<file path="src/rtl/apbdma_pkg.sv">
// Shared types for the APB DMA narrow-to-wide upsize scheduler.
// Holds the FSM state encoding and the lane-ratio helper.
package apbdma_pkg;

   typedef enum logic [1:0] {
      Idle    = 2'd0,
      Collect = 2'd1,
      Send    = 2'd2
   } state_t;

   function automatic int ratio_of(input int in_w, input int out_w);
      return out_w / in_w;
   endfunction

endpackage

</file>
<file path="src/rtl/apbdma_rr_pick.sv">
// Round-robin picker: first valid requester at or above the pointer,
// wrapping, returned as a one-hot grant and a binary index.
module apbdma_rr_pick #(
   parameter int N  = 4,
   parameter int IW = $clog2(N)
) (
   input  logic [N-1:0]  valid,
   input  logic [IW-1:0] ptr,
   output logic [N-1:0]  grant,
   output logic [IW-1:0] idx
);

   logic [IW:0] sum;
   logic        found;

   always_comb begin
      grant = '0;
      idx   = '0;
      found = 1'b0;
      sum   = '0;
      for (int k = 0; k < N; k++) begin
         // ptr < N, so one subtraction is enough to wrap
         sum = {1'b0, ptr} + (IW + 1)'(k);
         if (sum >= (IW + 1)'(N)) sum = sum - (IW + 1)'(N);
         if (!found && valid[sum[IW-1:0]]) begin
            found              = 1'b1;
            grant[sum[IW-1:0]] = 1'b1;
            idx                = sum[IW-1:0];
         end
      end
   end

endmodule

</file>
<file path="src/rtl/apbdma_upsize_sched.sv">
// Packs narrow beats from a round-robin chosen requester into one wide
// word tagged with the requester ID; the grant is locked for the word.
module apbdma_upsize_sched
   import apbdma_pkg::*;
#(
   parameter int   NumReq       = 4,
   parameter int   InDataWidth  = 32,
   parameter int   OutDataWidth = 64,
   localparam int  IdWidth      = $clog2(NumReq)
) (
   input  logic                                  clk_i,
   input  logic                                  rst_ni,
   input  logic [NumReq-1:0][InDataWidth-1:0]    req_data_i,
   input  logic [NumReq-1:0][InDataWidth/8-1:0]  req_strb_i,
   input  logic [NumReq-1:0]                     req_last_i,
   input  logic [NumReq-1:0]                     req_valid_i,
   output logic [NumReq-1:0]                     req_ready_o,
   output logic [OutDataWidth-1:0]               data_o,
   output logic [OutDataWidth/8-1:0]             strb_o,
   output logic [IdWidth-1:0]                    id_o,
   output logic                                  last_o,
   output logic                                  valid_o,
   input  logic                                  ready_i
);

   localparam int Ratio     = ratio_of(InDataWidth, OutDataWidth);
   localparam int StrbWidth = InDataWidth / 8;
   localparam int OutStrb   = OutDataWidth / 8;
   localparam int CntWidth  = $clog2(Ratio);

   state_t                     state;
   logic [CntWidth-1:0]        cnt;
   logic [IdWidth-1:0]         ptr;
   logic [IdWidth-1:0]         gid;
   logic [OutDataWidth-1:0]    data_q;
   logic [OutStrb-1:0]         strb_q;
   logic                       last_q;
   logic                       valid_q;

   logic [NumReq-1:0]          pick_grant;
   logic [IdWidth-1:0]         pick_idx;
   logic [IdWidth-1:0]         sel;
   logic [NumReq-1:0]          ready_vec;
   logic                       xfer;
   logic [InDataWidth-1:0]     beat_data;
   logic [StrbWidth-1:0]       beat_strb;
   logic                       beat_last;

   apbdma_rr_pick #(
      .N  (NumReq),
      .IW (IdWidth)
   ) u_pick (
      .valid (req_valid_i),
      .ptr   (ptr),
      .grant (pick_grant),
      .idx   (pick_idx)
   );

   // Idle grant is gated by reset so ready stays low while held in reset
   always_comb begin
      ready_vec = '0;
      unique case (state)
         Idle:    ready_vec = pick_grant & {NumReq{rst_ni}};
         Collect: ready_vec = NumReq'(1) << gid;
         default: ready_vec = '0;
      endcase
   end

   assign sel       = (state == Collect) ? gid : pick_idx;
   assign beat_data = req_data_i[sel];
   assign beat_strb = req_strb_i[sel];
   assign beat_last = req_last_i[sel];
   assign xfer      = |(ready_vec & req_valid_i);

   always_ff @(posedge clk_i or negedge rst_ni) begin
      if (!rst_ni) begin
         state   <= Idle;
         cnt     <= '0;
         ptr     <= '0;
         gid     <= '0;
         data_q  <= '0;
         strb_q  <= '0;
         last_q  <= 1'b0;
         valid_q <= 1'b0;
      end else begin
         unique case (state)
            Idle: begin
               if (xfer) begin
                  data_q <= OutDataWidth'(beat_data);
                  strb_q <= OutStrb'(beat_strb);
                  gid    <= pick_idx;
                  cnt    <= CntWidth'(1);
                  last_q <= beat_last;
                  if (beat_last) begin
                     state   <= Send;
                     valid_q <= 1'b1;
                  end else begin
                     state <= Collect;
                  end
               end
            end
            Collect: begin
               if (xfer) begin
                  for (int l = 0; l < Ratio; l++) begin
                     if (cnt == CntWidth'(l)) begin
                        data_q[l*InDataWidth +: InDataWidth] <= beat_data;
                        strb_q[l*StrbWidth +: StrbWidth]     <= beat_strb;
                     end
                  end
                  cnt    <= cnt + CntWidth'(1);
                  last_q <= beat_last;
                  if (beat_last || cnt == CntWidth'(Ratio - 1)) begin
                     state   <= Send;
                     valid_q <= 1'b1;
                  end
               end
            end
            Send: begin
               if (ready_i) begin
                  state   <= Idle;
                  valid_q <= 1'b0;
                  cnt     <= '0;
                  ptr     <= (gid == IdWidth'(NumReq - 1)) ?
                             '0 : gid + IdWidth'(1);
               end
            end
            default: state <= Idle;
         endcase
      end
   end

   assign req_ready_o = ready_vec;
   assign data_o      = data_q;
   assign strb_o      = strb_q;
   assign id_o        = gid;
   assign last_o      = last_q;
   assign valid_o     = valid_q;

endmodule

</file>
<file path="config.mk">
export PLATFORM = ihp-sg13g2
export DESIGN_NAME = apbdma_upsize_sched
export DESIGN_NICKNAME = d
export VERILOG_FILES = /design/src/rtl/apbdma_pkg.sv /design/src/rtl/apbdma_rr_pick.sv /design/src/rtl/apbdma_upsize_sched.sv
export SDC_FILE = /design/constraint.sdc
export NUM_CORES = 1
export LEC_CHECK = 0
export BUFFER_PORTS_ARGS = -buffer_cell sg13g2_buf_4
export CAP_MARGIN = 20
export CORE_ASPECT_RATIO = 0.8
export CORE_MARGIN = 35
export CORE_UTILIZATION = 45
export CTS_CLUSTER_DIAMETER = 120
export DETAILED_ROUTE_END_ITERATION = 10
export GPL_TIMING_DRIVEN = 1
export PLACE_DENSITY = 0.84
export REMOVE_ABC_BUFFERS = 1
export SETUP_SLACK_MARGIN = 0.02
export SKIP_LAST_GASP = 1
export SYNTH_ARGS = -nofsm -noshare
export SYNTH_HDL_FRONTEND = slang
export SYNTH_SLANG_ARGS = --single-unit
</file>
<file path="constraint.sdc">
create_clock -name clk_i -period 1.69 [get_ports clk_i]
set_input_delay 0.338 -clock clk_i [delete_from_list [all_inputs] [get_ports clk_i]]
set_output_delay 0.338 -clock clk_i [all_outputs]
set_load 0.01 [all_outputs]
</file>
### Word-level counts from Yosys, hierarchy flattened

Index checks and enable logic that the tools add are counted.

* register bits after elaboration: 81
* input bits: 155
* output and inout bits: 80
* word-level logic and storage cells: 137

* $add $sub $neg: 9
* order comparisons: 13
* equal/unequal tests: 10
* shift-type cells: 1
* muxes and demuxes: 65
* bitwise logic cells: 5
* reductions and logical operators: 24

Operators by type and width (number)
* 2-to-1 mux 64 bit: 2
* one-hot mux 64 bit (2 select lines): 1
* 2-to-1 mux 32 bit: 3
* binary-select mux 32 bit (select 2 bit): 1
* 2-to-1 mux 2 bit: 15
* 2-to-1 mux 4 bit: 7
* 2-to-1 mux 1 bit: 19
* 2-to-1 mux 8 bit: 2
* one-hot mux 8 bit (2 select lines): 1
* AND reduction 4 bit: 4
* < comparator 2 x 3 -> 1 bit (second input constant): 5
* inequality test 2 bit (second input constant): 6
* OR 4 bit: 3
* binary-select mux 1 bit (select 2 bit): 5
* greater-or-equal comparator 3 bit (second input constant): 3
* bitwise AND 4 bit: 2
* binary-select mux 4 bit (select 2 bit): 1
* demux 1 bit (select 2 bit): 4
* greater-or-equal comparator 2 x 1 -> 1 bit (second input constant): 4
* one-hot mux 4 bit (2 select lines): 1
* subtractor 2 x 1 -> 2 bit (second input constant): 4
* logical AND 1 bit: 7
* adder 2 x 2 -> 3 bit (second input constant): 2
* one-hot mux 1 bit (3 select lines): 2
* 18 further kinds: 23

### Depth between registers and ports, before layout

Gate-level depths: netlist (run 1).

* depth after elaboration: 21
* gate-level depth with buffers: 11
* depth with buffers taken out: 7

### Cells and area by module

Synthesis (run 1) repeated with hierarchy kept, for this count alone.

* cell total of the unflattened synthesis: 454
* area total of the unflattened synthesis: 8990.8 um^2

By module, submodules not included
* apbdma_upsize_sched: times used 1, cells an instance 420, area an instance 8682.4 um^2, sequential area each 3968.1 um^2
* apbdma_rr_pick: times used 1, cells an instance 34, area an instance 308.4 um^2, sequential area each 0.0 um^2

### Least setup slack after synthesis (run 1)

OpenSTA, ideal clock, no wires.

* kind: input port to flip-flop
* from: input req_valid_i[2]
* to: register data_q[16], in the netlist data_o[16]
* setup time: 122 ps
* data arrival time: 1375 ps
* data required time: 1568 ps
* slack: 194 ps
* stages on the path: 11
* path buffers: 4
* cells stage by stage: buf_8 -> inv_1 -> o21ai_1 -> a21oi_1 -> nor4_2 -> and2_1 -> buf_8 -> nand2b_2 -> buf_8 -> buf_16 -> mux2_1

* longest elaborated chain between the ends: 18
* elaborated cells between the ends (all ways): 42
* those cells by class: eq/ne: 2; mux: 27; bitwise: 5; reduce/logical: 8

RTL lines
* start: declaration: line apbdma_upsize_sched.sv:16 `input logic [NumReq-1:0] req_valid_i,`
* binary-select mux 1 bit (select 2 bit): line apbdma_rr_pick.sv:25 `if (!found && valid[sum[IW-1:0]]) begin`
* 2-to-1 mux 1 bit (not written as such): line apbdma_rr_pick.sv:25
* 2-to-1 mux 1 bit: line apbdma_rr_pick.sv:25
* logical NOT 1 bit: line apbdma_rr_pick.sv:25
* logical AND 1 bit: line apbdma_rr_pick.sv:25
* 2-to-1 mux 1 bit: line apbdma_rr_pick.sv:25
* logical NOT 1 bit: line apbdma_rr_pick.sv:25
* logical AND 1 bit: line apbdma_rr_pick.sv:25
* [... 2 more ...]
* logical AND 1 bit: line apbdma_rr_pick.sv:25
* 2-to-1 mux 4 bit or 2-to-1 mux 2 bit (tied branches): line apbdma_rr_pick.sv:25
* bitwise AND 4 bit or 2-to-1 mux 2 bit (tied branches): line apbdma_upsize_sched.sv:63, apbdma_upsize_sched.sv:69
* one-hot mux 4 bit (2 select lines) or binary-select mux 32 bit (select 2 bit) (tied branches): line apbdma_upsize_sched.sv:62, apbdma_upsize_sched.sv:70
* bitwise AND 4 bit or 2-to-1 mux 32 bit (tied branches): line apbdma_upsize_sched.sv:73, apbdma_upsize_sched.sv:70
* OR reduction 4 bit or 2-to-1 mux 32 bit (tied branches): line apbdma_upsize_sched.sv:73, apbdma_upsize_sched.sv:105
* inequality test 2 bit (no source line) or 2-to-1 mux 64 bit (tied branches)
* AND reduction 4 bit (no source line) or one-hot mux 64 bit (2 select lines) (tied branches)
* end signal: assignment: line apbdma_upsize_sched.sv:89 `data_q <= OutDataWidth'(beat_data);`
* end signal: indexed assignment: line apbdma_upsize_sched.sv:106 `data_q[l*InDataWidth +: InDataWidth] <= beat_data;`
* end: declaration: line apbdma_upsize_sched.sv:35 `logic [OutDataWidth-1:0] data_q;`

Parallel ways exist; a longest one is shown, timed or not. The select of a mux whose other input is x is not followed.
A chain may end at the register's enable or synchronous reset.

### Worst setup path in the final report (run 1)

* from: register ptr[1]
* to: register data_q[31], in the netlist data_o[31]

* longest elaborated chain between the ends: 20
* elaborated cells between the ends (all ways): 77
* those cells by class: add/sub: 7; order compare: 12; eq/ne: 2; mux: 39; bitwise: 5; reduce/logical: 12

RTL lines
* start: declaration: line apbdma_upsize_sched.sv:33 `logic [IdWidth-1:0] ptr;`
* start signal: assignment: line apbdma_upsize_sched.sv:123 `ptr <= (gid == IdWidth'(NumReq - 1)) ?`
* branches (longest 20 deep; another with adder 2 x 1 -> 3 bit)

Several ways; the timed one is not identified. The select of a mux whose other input is x is not followed.

==> results of run 1 <==
-- worst paths after layout --
check | from | endpoint | slack, ns | depth (start not counted)
worst max-delay path | ptr[1] | data_o[31] | 0.11 | 10
worst min-delay path | ready_i | cnt | 0.22 | 2
worst max register to register | ptr[1] | data_o[31] | 0.11 | 10
worst min register to register | data_o[42] | data_o[42] | 0.30 | 2
max in group asynchronous | rst_ni | data_o[5] | 0.46 | 5
min in group asynchronous | rst_ni | valid_o | 0.41 | 2
-- cell type report --
cell class | instances | area, um2 | area share
repair buffers | 289 | 4030 | 0.321
flip-flops and latches | 81 | 3970 | 0.317
multi-input cells | 225 | 3470 | 0.277
clock buffers | 17 | 749 | 0.0598
inverters | 44 | 241 | 0.0192
clock inverters | 15 | 81.6 | 0.00651
-- per-stage QoR --
| stage | power (mW) | hold WS, ns | std cells | TNS [ns] |
|---|---|---|---|---|
| final | 11.7 | 0.217 | 671 | 0 |
| after global routing | 12.2 | 0.201 | 671 | 0 |
| after CTS | 11.8 | 0.205 | 671 | 0 |
| after detailed placement | 9.67 | 0.293 | 639 | -0.0671 |
| after global placement | 9.54 | 0.289 | 639 | 0 |
| after floorplan | 7.56 | 0.302 | 350 | -180.23 |
-- power by group through the flow --
stage                     combinational [mW]  clock, mW  sequential (mW)
after floorplan                         3.06          0             4.50
after global placement                  5.16          0             4.38
after detailed placement                5.25          0             4.42
after CTS                               5.27       2.11             4.41
after global routing                    5.57       2.19             4.48
final                                   5.22       2.09             4.40
-- logic make-up (layout without fill, tap and decap cells) --
family                 after synthesis  count (layout)
AO/OA/AOI/OAI                       70              70
AND/OR/NAND/NOR                     77              77
XOR/XNOR                             1               1
flip-flops                          81              81
buffers and inverters               74             365
multiplexers                        77              77
-- sequential cells by signal, indices dropped and copies added, names as in the netlist --
| name | flops |
|---|---|
| valid_o | 1 |
| last_o | 1 |
| id_o | 2 |
| ptr | 2 |
| strb_o | 8 |
| data_o | 64 |
| cnt | 1 |
| state | 2 |
-- worst max-delay path, stage by stage, from the launching register on --
cell	delay [ns]
dfrbpq_1	0.22
buf_2	0.12
nor2b_2	0.09
a221oi_1	0.13
nor3_2	0.09
o21ai_1	0.15
and2_1	0.14
nand2b_2	0.12
buf_8	0.10
buf_4	0.13
mux2_1	0.17
-- synthesized netlist by cell type --
library cell	instances	share of area
dfrbpq_1	81	0.48
o21ai_1	51	0.056
inv_1	43	0.028
nand2_1	42	0.037
mux2_1	40	0.087
mux4_1	37	0.17
buf_8	13	0.037
a21oi_1	12	0.013
buf_2	6	0.0065
nand2b_1	6	0.0065
nor2_1	6	0.0052
buf_16	5	0.027
nor2b_1	5	0.0054
buf_4	4	0.0070
nor3_1	4	0.0044
a21o_1	3	0.0046
a221oi_1	3	0.0052
nor2_2	3	0.0039
buf_1	2	0.0017
nand2_2	2	0.0026
nand3_1	2	0.0022
nor2b_2	2	0.0030
a22oi_1	1	0.0013
and2_1	1	0.0011
inv_2	1	0.00087
nand2b_2	1	0.0017
nand4_1	1	0.0013
nor4_2	1	0.0026
or2_1	1	0.0011
xor2_1	1	0.0017
-- routing by layer --
metal,vias to the layer above,global-route usage
Metal4,0,0.00143
Metal5,-,0
Metal2,1802,0.190
Metal1,2005,-
Metal3,78,0.133
-- repair_timing --
action                                  in CTS  in global routing
resized for setup                            0                  4
hold buffers                                 0                  0
endpoints found under the setup margin       0                 63
endpoints found under the hold margin        0                  0
==> results.py, run 1 <==
metrics = {
    "run_status": {
        "status": "complete, but fails checks",
        "violations": "max-fanout violations",
    },
    "cts": {
        "cts_tree": "done",
        "h-tree-depth": 4,
        "clk_path_buf_depth": 2,
        "root_buffer": "buf_8",
        "numClockSinks": 81,
        "numCtsBuffers": 17,
        "clk_pin_slew_ns": 0.03,
        "clkLatencyLatePin_ns": 0.29,
        "post-cts-setup-buffer-count": 0,
    },
    "die": {
        "well_tap_count": 0,
        "row_count": 31,
        "die_w_um": 222,
        "start_util": 0.469,
        "core_area_um2": 17800,
        "dieArea_um2": 42600,
        "ioPinCount": 235,
        "fp.dieH_um": 192,
    },
    "synth": {
        "ys_seq_area_frac": 0.476,
        "ys_types": 30,
        "synth_compound_area_frac": 0.0797,
        "synth_comb_area_leader": "multiplexers",
        "synth_mux_area_frac": 0.256,
        "netlist_area_um2": 8330,
        "synthSimpleGateAreaFrac": 0.0777,
        "ys_ff_latch": 81,
        "yosysWarnings": 1,
        "syn_avg_cell_area_um2": 21.9,
        "synth_xor_area_frac": 0.00174,
        "syn_inst": 380,
    },
    "routing": {
        "routed.top_layer": "Metal4",
        "metal3_length_um": 12100,
        "viasPerCell": 5.79,
        "wl_metal4_um": 532,
        "drcViolationCount": 0,
        "wirelength_um": 26000,
        "ant_nets": 0,
        "wl_metal2_um": 13300,
        "wire_per_inst_um": 38.7,
        "vias": 3885,
        "firstDrtPassIters": 4,
        "drtIter0Drc": 237,
    },
    "placed_design": {
        "dp_hpwl_um": 22400,
        "io_buffers": 234,
        "globalplace.congestion": 0.626,
        "dp_slack_ns": -0.0216,
        "place_area_um2": 11700,
    },
    "timing": {
        "fanout_violations": 1,
        "grt_setup_unrepaired": "no",
        "hold_viol": 0,
        "post-route-period-util": 0.936,
        "setup_ws_ns": 0.109,
        "period_needed_ns": 1.58,
        "worst_pin_slew_ns": 0.226,
        "finClkSkew_ns": 0.00472,
        "setup_viol_count_final": 0,
        "fmax_mhz": 632,
        "relSlewSlack": 0.910,
        "maxSlewViolCount": 0,
    },
    "final_layout": {
        "final_util": 0.705,
        "nFillCells": 759,
        "final_cell_area_um2": 12500,
        "syn2layout_area_growth_pct": 50.5,
        "layout_commonest_cell": "buf_4",
        "nets": 813,
        "layout-drive-gt1-share": 0.429,
        "diodes": 0,
        "final_cell_mix": "buf_4, dfrbpq_1, inv_1",
    },
    "grt": {
        "grt_pass1_wl_um": 36300,
        "grt-ovfl-total": 0,
        "antenna_found_initial": 0,
        "grt_max_degree": 17,
        "grt_use_total": 0.0795,
        "grt_pass1_vias": 4311,
    },
    "power_and_ir_drop": {
        "p_seq_frac": 0.376,
        "p_leak_nw": 463,
        "p_sw_mw": 3.12,
        "ir_drop_mv": 6.67,
        "p_clk_frac": 0.178,
        "pwr-share-comb": 0.446,
        "p_int_mw": 8.58,
        "powerDensity_nw_per_um2": 933,
        "netSwitchingFraction": 0.267,
    },
    "run": {
        "cap_viol_max_count": 0,
    },
    "worst_hold_path": {
        "min_path_type": "in2reg",
    },
    "worst_setup_path": {
        "critPathLaunchType": "flip-flop",
        "crit_path_max_fanout": 8,
        "crit_required_ns": 1.86,
        "cp-end-kind": "flip-flop",
        "critPathArrivalTime_ns": 1.75,
        "critical_path_class": "reg2reg",
    },
}
Power figures use the tool's default switching activity.
==> run 2: changes to the inputs <==
--- a/config.mk
+++ b/config.mk
@@ -10,6 +10,7 @@
 export CORE_ASPECT_RATIO = 0.8
 export CORE_MARGIN = 35
 export CORE_UTILIZATION = 45
+export CTS_BUF_LIST = sg13g2_buf_16
 export CTS_CLUSTER_DIAMETER = 120
 export DETAILED_ROUTE_END_ITERATION = 10
 export GPL_TIMING_DRIVEN = 1
==> results.py, run 2 (synthesized netlist as in run 1, its figures left out) <==
metrics = {
    "timing": {
        "setup_viol_count_final": 0,
        "fanout_violations": 1,
        "maxSlewViolCount": 0,
        "post-route-period-util": 0.934,
        "hold_viol": 0,
        "grt_setup_unrepaired": "no",
        "setup_ws_ns": 0.111,
        "worst_pin_slew_ns": 0.227,
        "relSlewSlack": 0.909,
        "finClkSkew_ns": 0.00470,
        "fmax_mhz": 633,
        "period_needed_ns": 1.58,
    },
    "grt": {
        "grt-ovfl-total": 0,
        "grt_pass1_vias": 4308,
        "grt_max_degree": 17,
        "grt_pass1_wl_um": 36300,
        "grt_use_total": 0.0796,
        "antenna_found_initial": 0,
    },
    "final_layout": {
        "nFillCells": 758,
        "nets": 813,
        "final_cell_mix": "buf_4, dfrbpq_1, inv_1",
        "largest_reg_flops": 64,
        "regArea_um2": 3970,
        "layout-drive-gt1-share": 0.429,
        "syn2layout_area_growth_pct": 50.9,
        "stdcell_count": 671,
        "layout_commonest_cell": "buf_4",
        "final_util": 0.707,
        "diodes": 0,
        "multiInputGateArea_um2": 3470,
    },
    "power_and_ir_drop": {
        "p_leak_nw": 462,
        "total_power_mw": 11.8,
        "ir_drop_mv": 7.22,
        "powerDensity_nw_per_um2": 936,
    },
    "placed_design": {
        "globalplace.congestion": 0.626,
        "dp_hpwl_um": 22400,
        "dp_slack_ns": -0.0216,
        "io_buffers": 234,
        "dp.cells": 639,
    },
    "worst_setup_path": {
        "critical_path_class": "reg2reg",
        "critPathArrivalTime_ns": 1.67,
        "crit_required_ns": 1.78,
        "crit_path_max_fanout": 8,
        "cp-end-kind": "flip-flop",
        "critPathLaunchType": "flip-flop",
    },
    "routing": {
        "vias": 3870,
        "wl_metal2_um": 13500,
        "metal3_length_um": 12100,
        "ant_nets": 0,
        "drcViolationCount": 0,
        "wirelength_um": 26100,
        "wire_per_inst_um": 38.8,
        "drtIter0Drc": 219,
        "wl_metal4_um": 434,
        "firstDrtPassIters": 4,
        "viasPerCell": 5.77,
    },
    "run_status": {
        "violations": "max-fanout violations",
        "status": "complete, but fails checks",
    },
    "cts": {
        "numCtsBuffers": 17,
        "clkLatencyLatePin_ns": 0.21,
        "clk_path_buf_depth": 2,
        "clk_pin_slew_ns": 0.02,
        "h-tree-depth": 4,
        "cts_tree": "done",
        "numClockSinks": 81,
        "root_buffer": "buf_16",
    },
    "die": {
        "die_w_um": 222,
        "dieArea_um2": 42600,
        "well_tap_count": 0,
        "fp.dieH_um": 192,
        "row_count": 31,
        "start_util": 0.469,
        "core_area_um2": 17800,
        "ioPinCount": 235,
    },
    "worst_hold_path": {
        "min_path_type": "in2reg",
    },
    "run": {
        "cap_viol_max_count": 0,
    },
}
run 2: cell count changes in the layout (fill, tap and decap cells not counted):
cell / before / now
buf_16: 16 / 17
buf_2: 9 / 7
buf_4: 239 / 241
buf_8: 12 / 11
run 2: what timing repair did:
item | 4_1_cts | 5_1_grt
setup buffers | 0 | 0
setup endpoints to repair | 0 | 62
gates resized for setup | 0 | 6
hold buffers | 0 | 0
run 2: final timing paths:
kind | end | slack (ns) | depth (start not counted) | start
setup / recovery | data_o[31] | 0.11 | 10 | ptr[1]
hold / removal | cnt | 0.30 | 2 | ready_i
setup reg to reg | data_o[31] | 0.11 | 10 | ptr[1]
hold reg to reg | data_o[42] | 0.30 | 2 | data_o[42]
max in group asynchronous | data_o[5] | 0.37 | 5 | rst_ni
min in group asynchronous | valid_o | 0.49 | 2 | rst_ni
run 2: report_power, final:
part	switching (mW)	total [mW]	internal, mW
clock	0.652	2.13	1.48
combinational	2.08	5.24	3.16
sequential	0.406	4.40	4.00
run 2: layer usage:
metal | vias to the layer above | GRT usage | part of all wire
Metal5 | - | 0 | 0
Metal4 | 0 | 0 | 0.017
Metal3 | 73 | 0.132 | 0.47
Metal2 | 1793 | 0.192 | 0.52
Metal1 | 2004 | - | -
run 2: cell type report:
| cell class | instances | share of cell area |
|---|---|---|
| Timing Repair Buffer | 289 | 0.321 |
| Clock inverter | 15 | 0.00649 |
| Inverter | 44 | 0.0192 |
| Multi-Input combinational cell | 225 | 0.276 |
| Clock buffer | 17 | 0.0613 |
| Sequential cell | 81 | 0.316 |
run 2: critical path: stages, from the launching register on:
cell      delay (ns)
dfrbpq_1        0.22
buf_2           0.12
nor2b_2         0.09
a221oi_1        0.13
nor3_2          0.09
o21ai_1         0.15
and2_1          0.14
nand2b_2        0.12
buf_8           0.10
buf_4           0.13
mux2_1          0.17
run 2: stage by stage:
| step | hold WS [ns] | area [um2] | setup TNS [ns] |
|---|---|---|---|
| 2_1_floorplan | 0.302 | 7670 | -180.23 |
| 3_3_place_gp | 0.289 | 11700 | 0 |
| 3_5_place_dp | 0.293 | 11700 | -0.0671 |
| 4_1_cts | 0.284 | 12500 | 0 |
| 5_1_grt | 0.285 | 12600 | 0 |
| 6_report | 0.297 | 12600 | 0 |
==> run 3: changes to the inputs <==
--- a/config.mk
+++ b/config.mk
@@ -7,7 +7,7 @@
 export LEC_CHECK = 0
 export BUFFER_PORTS_ARGS = -buffer_cell sg13g2_buf_4
 export CAP_MARGIN = 20
-export CORE_ASPECT_RATIO = 0.8
+export CORE_ASPECT_RATIO = 1.4
 export CORE_MARGIN = 35
 export CORE_UTILIZATION = 45
 export CTS_BUF_LIST = sg13g2_buf_16
==> results.py, run 3 (synthesized netlist as in run 1, its figures left out) <==
metrics = {
    "power_and_ir_drop": {
        "total_power_mw": 11.8,
        "p_leak_nw": 461,
        "pwr-share-comb": 0.450,
        "ir_drop_mv": 8.79,
        "p_seq_frac": 0.372,
        "p_clk_frac": 0.178,
        "p_sw_mw": 3.17,
        "netSwitchingFraction": 0.268,
        "powerDensity_nw_per_um2": 938,
        "p_int_mw": 8.66,
    },
    "die": {
        "die_w_um": 185,
        "ioPinCount": 235,
        "row_count": 41,
        "dieArea_um2": 42700,
        "core_area_um2": 17800,
        "well_tap_count": 0,
        "fp.dieH_um": 231,
        "start_util": 0.469,
    },
    "worst_setup_path": {
        "critical_path_class": "reg2reg",
        "path_cells": "buf_1, o21ai_1, nand4_1, a21oi_1, nor4_2, and2_1, buf_1, buf_1, nor2_1, mux2_1",
        "crit_path_max_fanout": 7,
        "cp-end-kind": "flip-flop",
        "critPathArrivalTime_ns": 1.70,
        "critPathLaunchType": "flip-flop",
        "rrSetupSlack_ns": 0.08,
        "ff2ff_path_depth": 10,
        "crit_required_ns": 1.78,
        "rr_startpoint": "ptr[1]",
        "cpPeakStageDelay_ns": 0.19,
        "slowest_stage": "mux2_1",
        "cpMostUsedCell": "buf_1",
        "worstReg2RegEnd": "id_o[0]",
    },
    "routing": {
        "firstDrtPassIters": 4,
        "metal3_length_um": 10800,
        "drcViolationCount": 0,
        "drtIter0Drc": 244,
        "ant_nets": 0,
        "wire_per_inst_um": 38.7,
        "wl_metal2_um": 14900,
        "vias": 3866,
        "wl_metal4_um": 358,
        "viasPerCell": 5.74,
        "wirelength_um": 26100,
    },
    "timing": {
        "setup_ws_ns": 0.0834,
        "setup_viol_count_final": 0,
        "finClkSkew_ns": 0.00427,
        "relSlewSlack": 0.902,
        "maxSlewViolCount": 0,
        "period_needed_ns": 1.61,
        "fanout_violations": 1,
        "hold_viol": 0,
        "hold_ws_ns": 0.299,
        "worst_pin_slew_ns": 0.245,
        "grt_setup_unrepaired": "no",
        "post-route-period-util": 0.951,
        "fmax_mhz": 622,
    },
    "final_layout": {
        "final_cell_area_um2": 12600,
        "final_util": 0.709,
        "diodes": 0,
        "nets": 815,
        "final_cell_mix": "buf_4, dfrbpq_1, inv_1",
        "syn2layout_area_growth_pct": 51.3,
        "layout-drive-gt1-share": 0.431,
        "largest_reg_flops": 64,
        "layout_commonest_cell": "buf_4",
    },
    "grt": {
        "antenna_found_initial": 0,
        "grt-ovfl-total": 0,
        "grt_pass1_wl_um": 35900,
        "grt_use_total": 0.0798,
        "grt_pass1_vias": 4115,
        "grt_max_degree": 17,
    },
    "run_status": {
        "status": "complete, but fails checks",
        "violations": "max-fanout violations",
    },
    "cts": {
        "cts_tree": "done",
        "clk_path_buf_depth": 2,
        "root_buffer": "buf_16",
        "clk_pin_slew_ns": 0.02,
        "h-tree-depth": 4,
        "numClockSinks": 81,
        "clkLatencyLatePin_ns": 0.21,
        "cts_hold_buf": 0,
        "numCtsBuffers": 17,
    },
    "worst_hold_path": {
        "min_path_type": "reg2reg",
        "min_path_cells": 2,
        "hp-start": "data_o[63]",
        "hold_path_end": "data_o[63]",
    },
    "placed_design": {
        "place_area_um2": 11700,
        "globalplace.congestion": 0.620,
        "dp_slack_ns": -0.0609,
        "io_buffers": 234,
        "dp_hpwl_um": 22600,
    },
    "run": {
        "cap_viol_max_count": 0,
    },
}
## run 3: cell count changes in the layout (fill, tap and decap cells not counted)
| cell | previous run | this run |
|---|---|---|
| nor3_1 | 3 | 2 |
| buf_4 | 241 | 237 |
| buf_8 | 11 | 13 |
| a21oi_2 | 0 | 1 |
| a21oi_1 | 12 | 11 |
| nor3_2 | 1 | 2 |
| buf_1 | 30 | 32 |
| buf_2 | 7 | 9 |
## run 3: per-layer routing
| metal | vias up | global-route usage | share of wire |
|---|---|---|---|
| Metal2 | 1780 | 0.207 | 0.57 |
| Metal1 | 2008 | - | - |
| Metal5 | - | 0 | 0 |
| Metal4 | 0 | 0.000502 | 0.014 |
| Metal3 | 78 | 0.120 | 0.41 |
## run 3: layout make-up
cell class,count,area (um2)
fill,747,5170
timing repair buffer,291,4060
sequential,81,3970
multi-input combinational,225,3480
clock buffer,17,771
inverter,44,241
clock inverter,15,81.6
## run 3: worst max-delay path by stage
stage / startpoint / to / slack [ns]
5_1_grt: ptr[1] / id_o[0] / 0.02
2_1_floorplan: req_valid_i[0] / state[1] / -2.41
3_5_place_dp: req_valid_i[0] / data_o[52] / -0.06
3_3_place_gp: req_valid_i[3] / data_o[53] / 0.04
4_1_cts: ptr[0] / data_o[4] / 0.04
6_report: ptr[1] / id_o[0] / 0.08
## run 3: power groups by stage
stage	registers, mW	clock network [mW]	logic (mW)
after floorplan	4.50	0	3.06
after global placement	4.39	0	5.19
final	4.40	2.11	5.32
after detailed placement	4.41	0	5.30
after CTS	4.41	2.13	5.33
after global routing	4.47	2.20	5.65
## run 3: through the flow
stage / std cells / setup TNS [ns]
CTS: 667 / 0
global placement: 635 / 0
detailed placement: 635 / -0.600
finish: 673 / 0
global route: 673 / 0
floorplan: 350 / -180.23
## run 3: repair_timing
item                                    CTS  global route
gates resized for setup                   1             4
pin swaps                                 0             4
endpoints found under the setup margin    4            42
setup buffers                             0             6
## run 3: critical path, delay by kind of cell, from the launching register on
family / cells / cell delay [ns]
AOI/OAI and AO/OA: 2 / 0.28
and+or+nand+nor: 4 / 0.49
DFF: 1 / 0.18
muxes: 1 / 0.19
buffers and inverters: 3 / 0.34
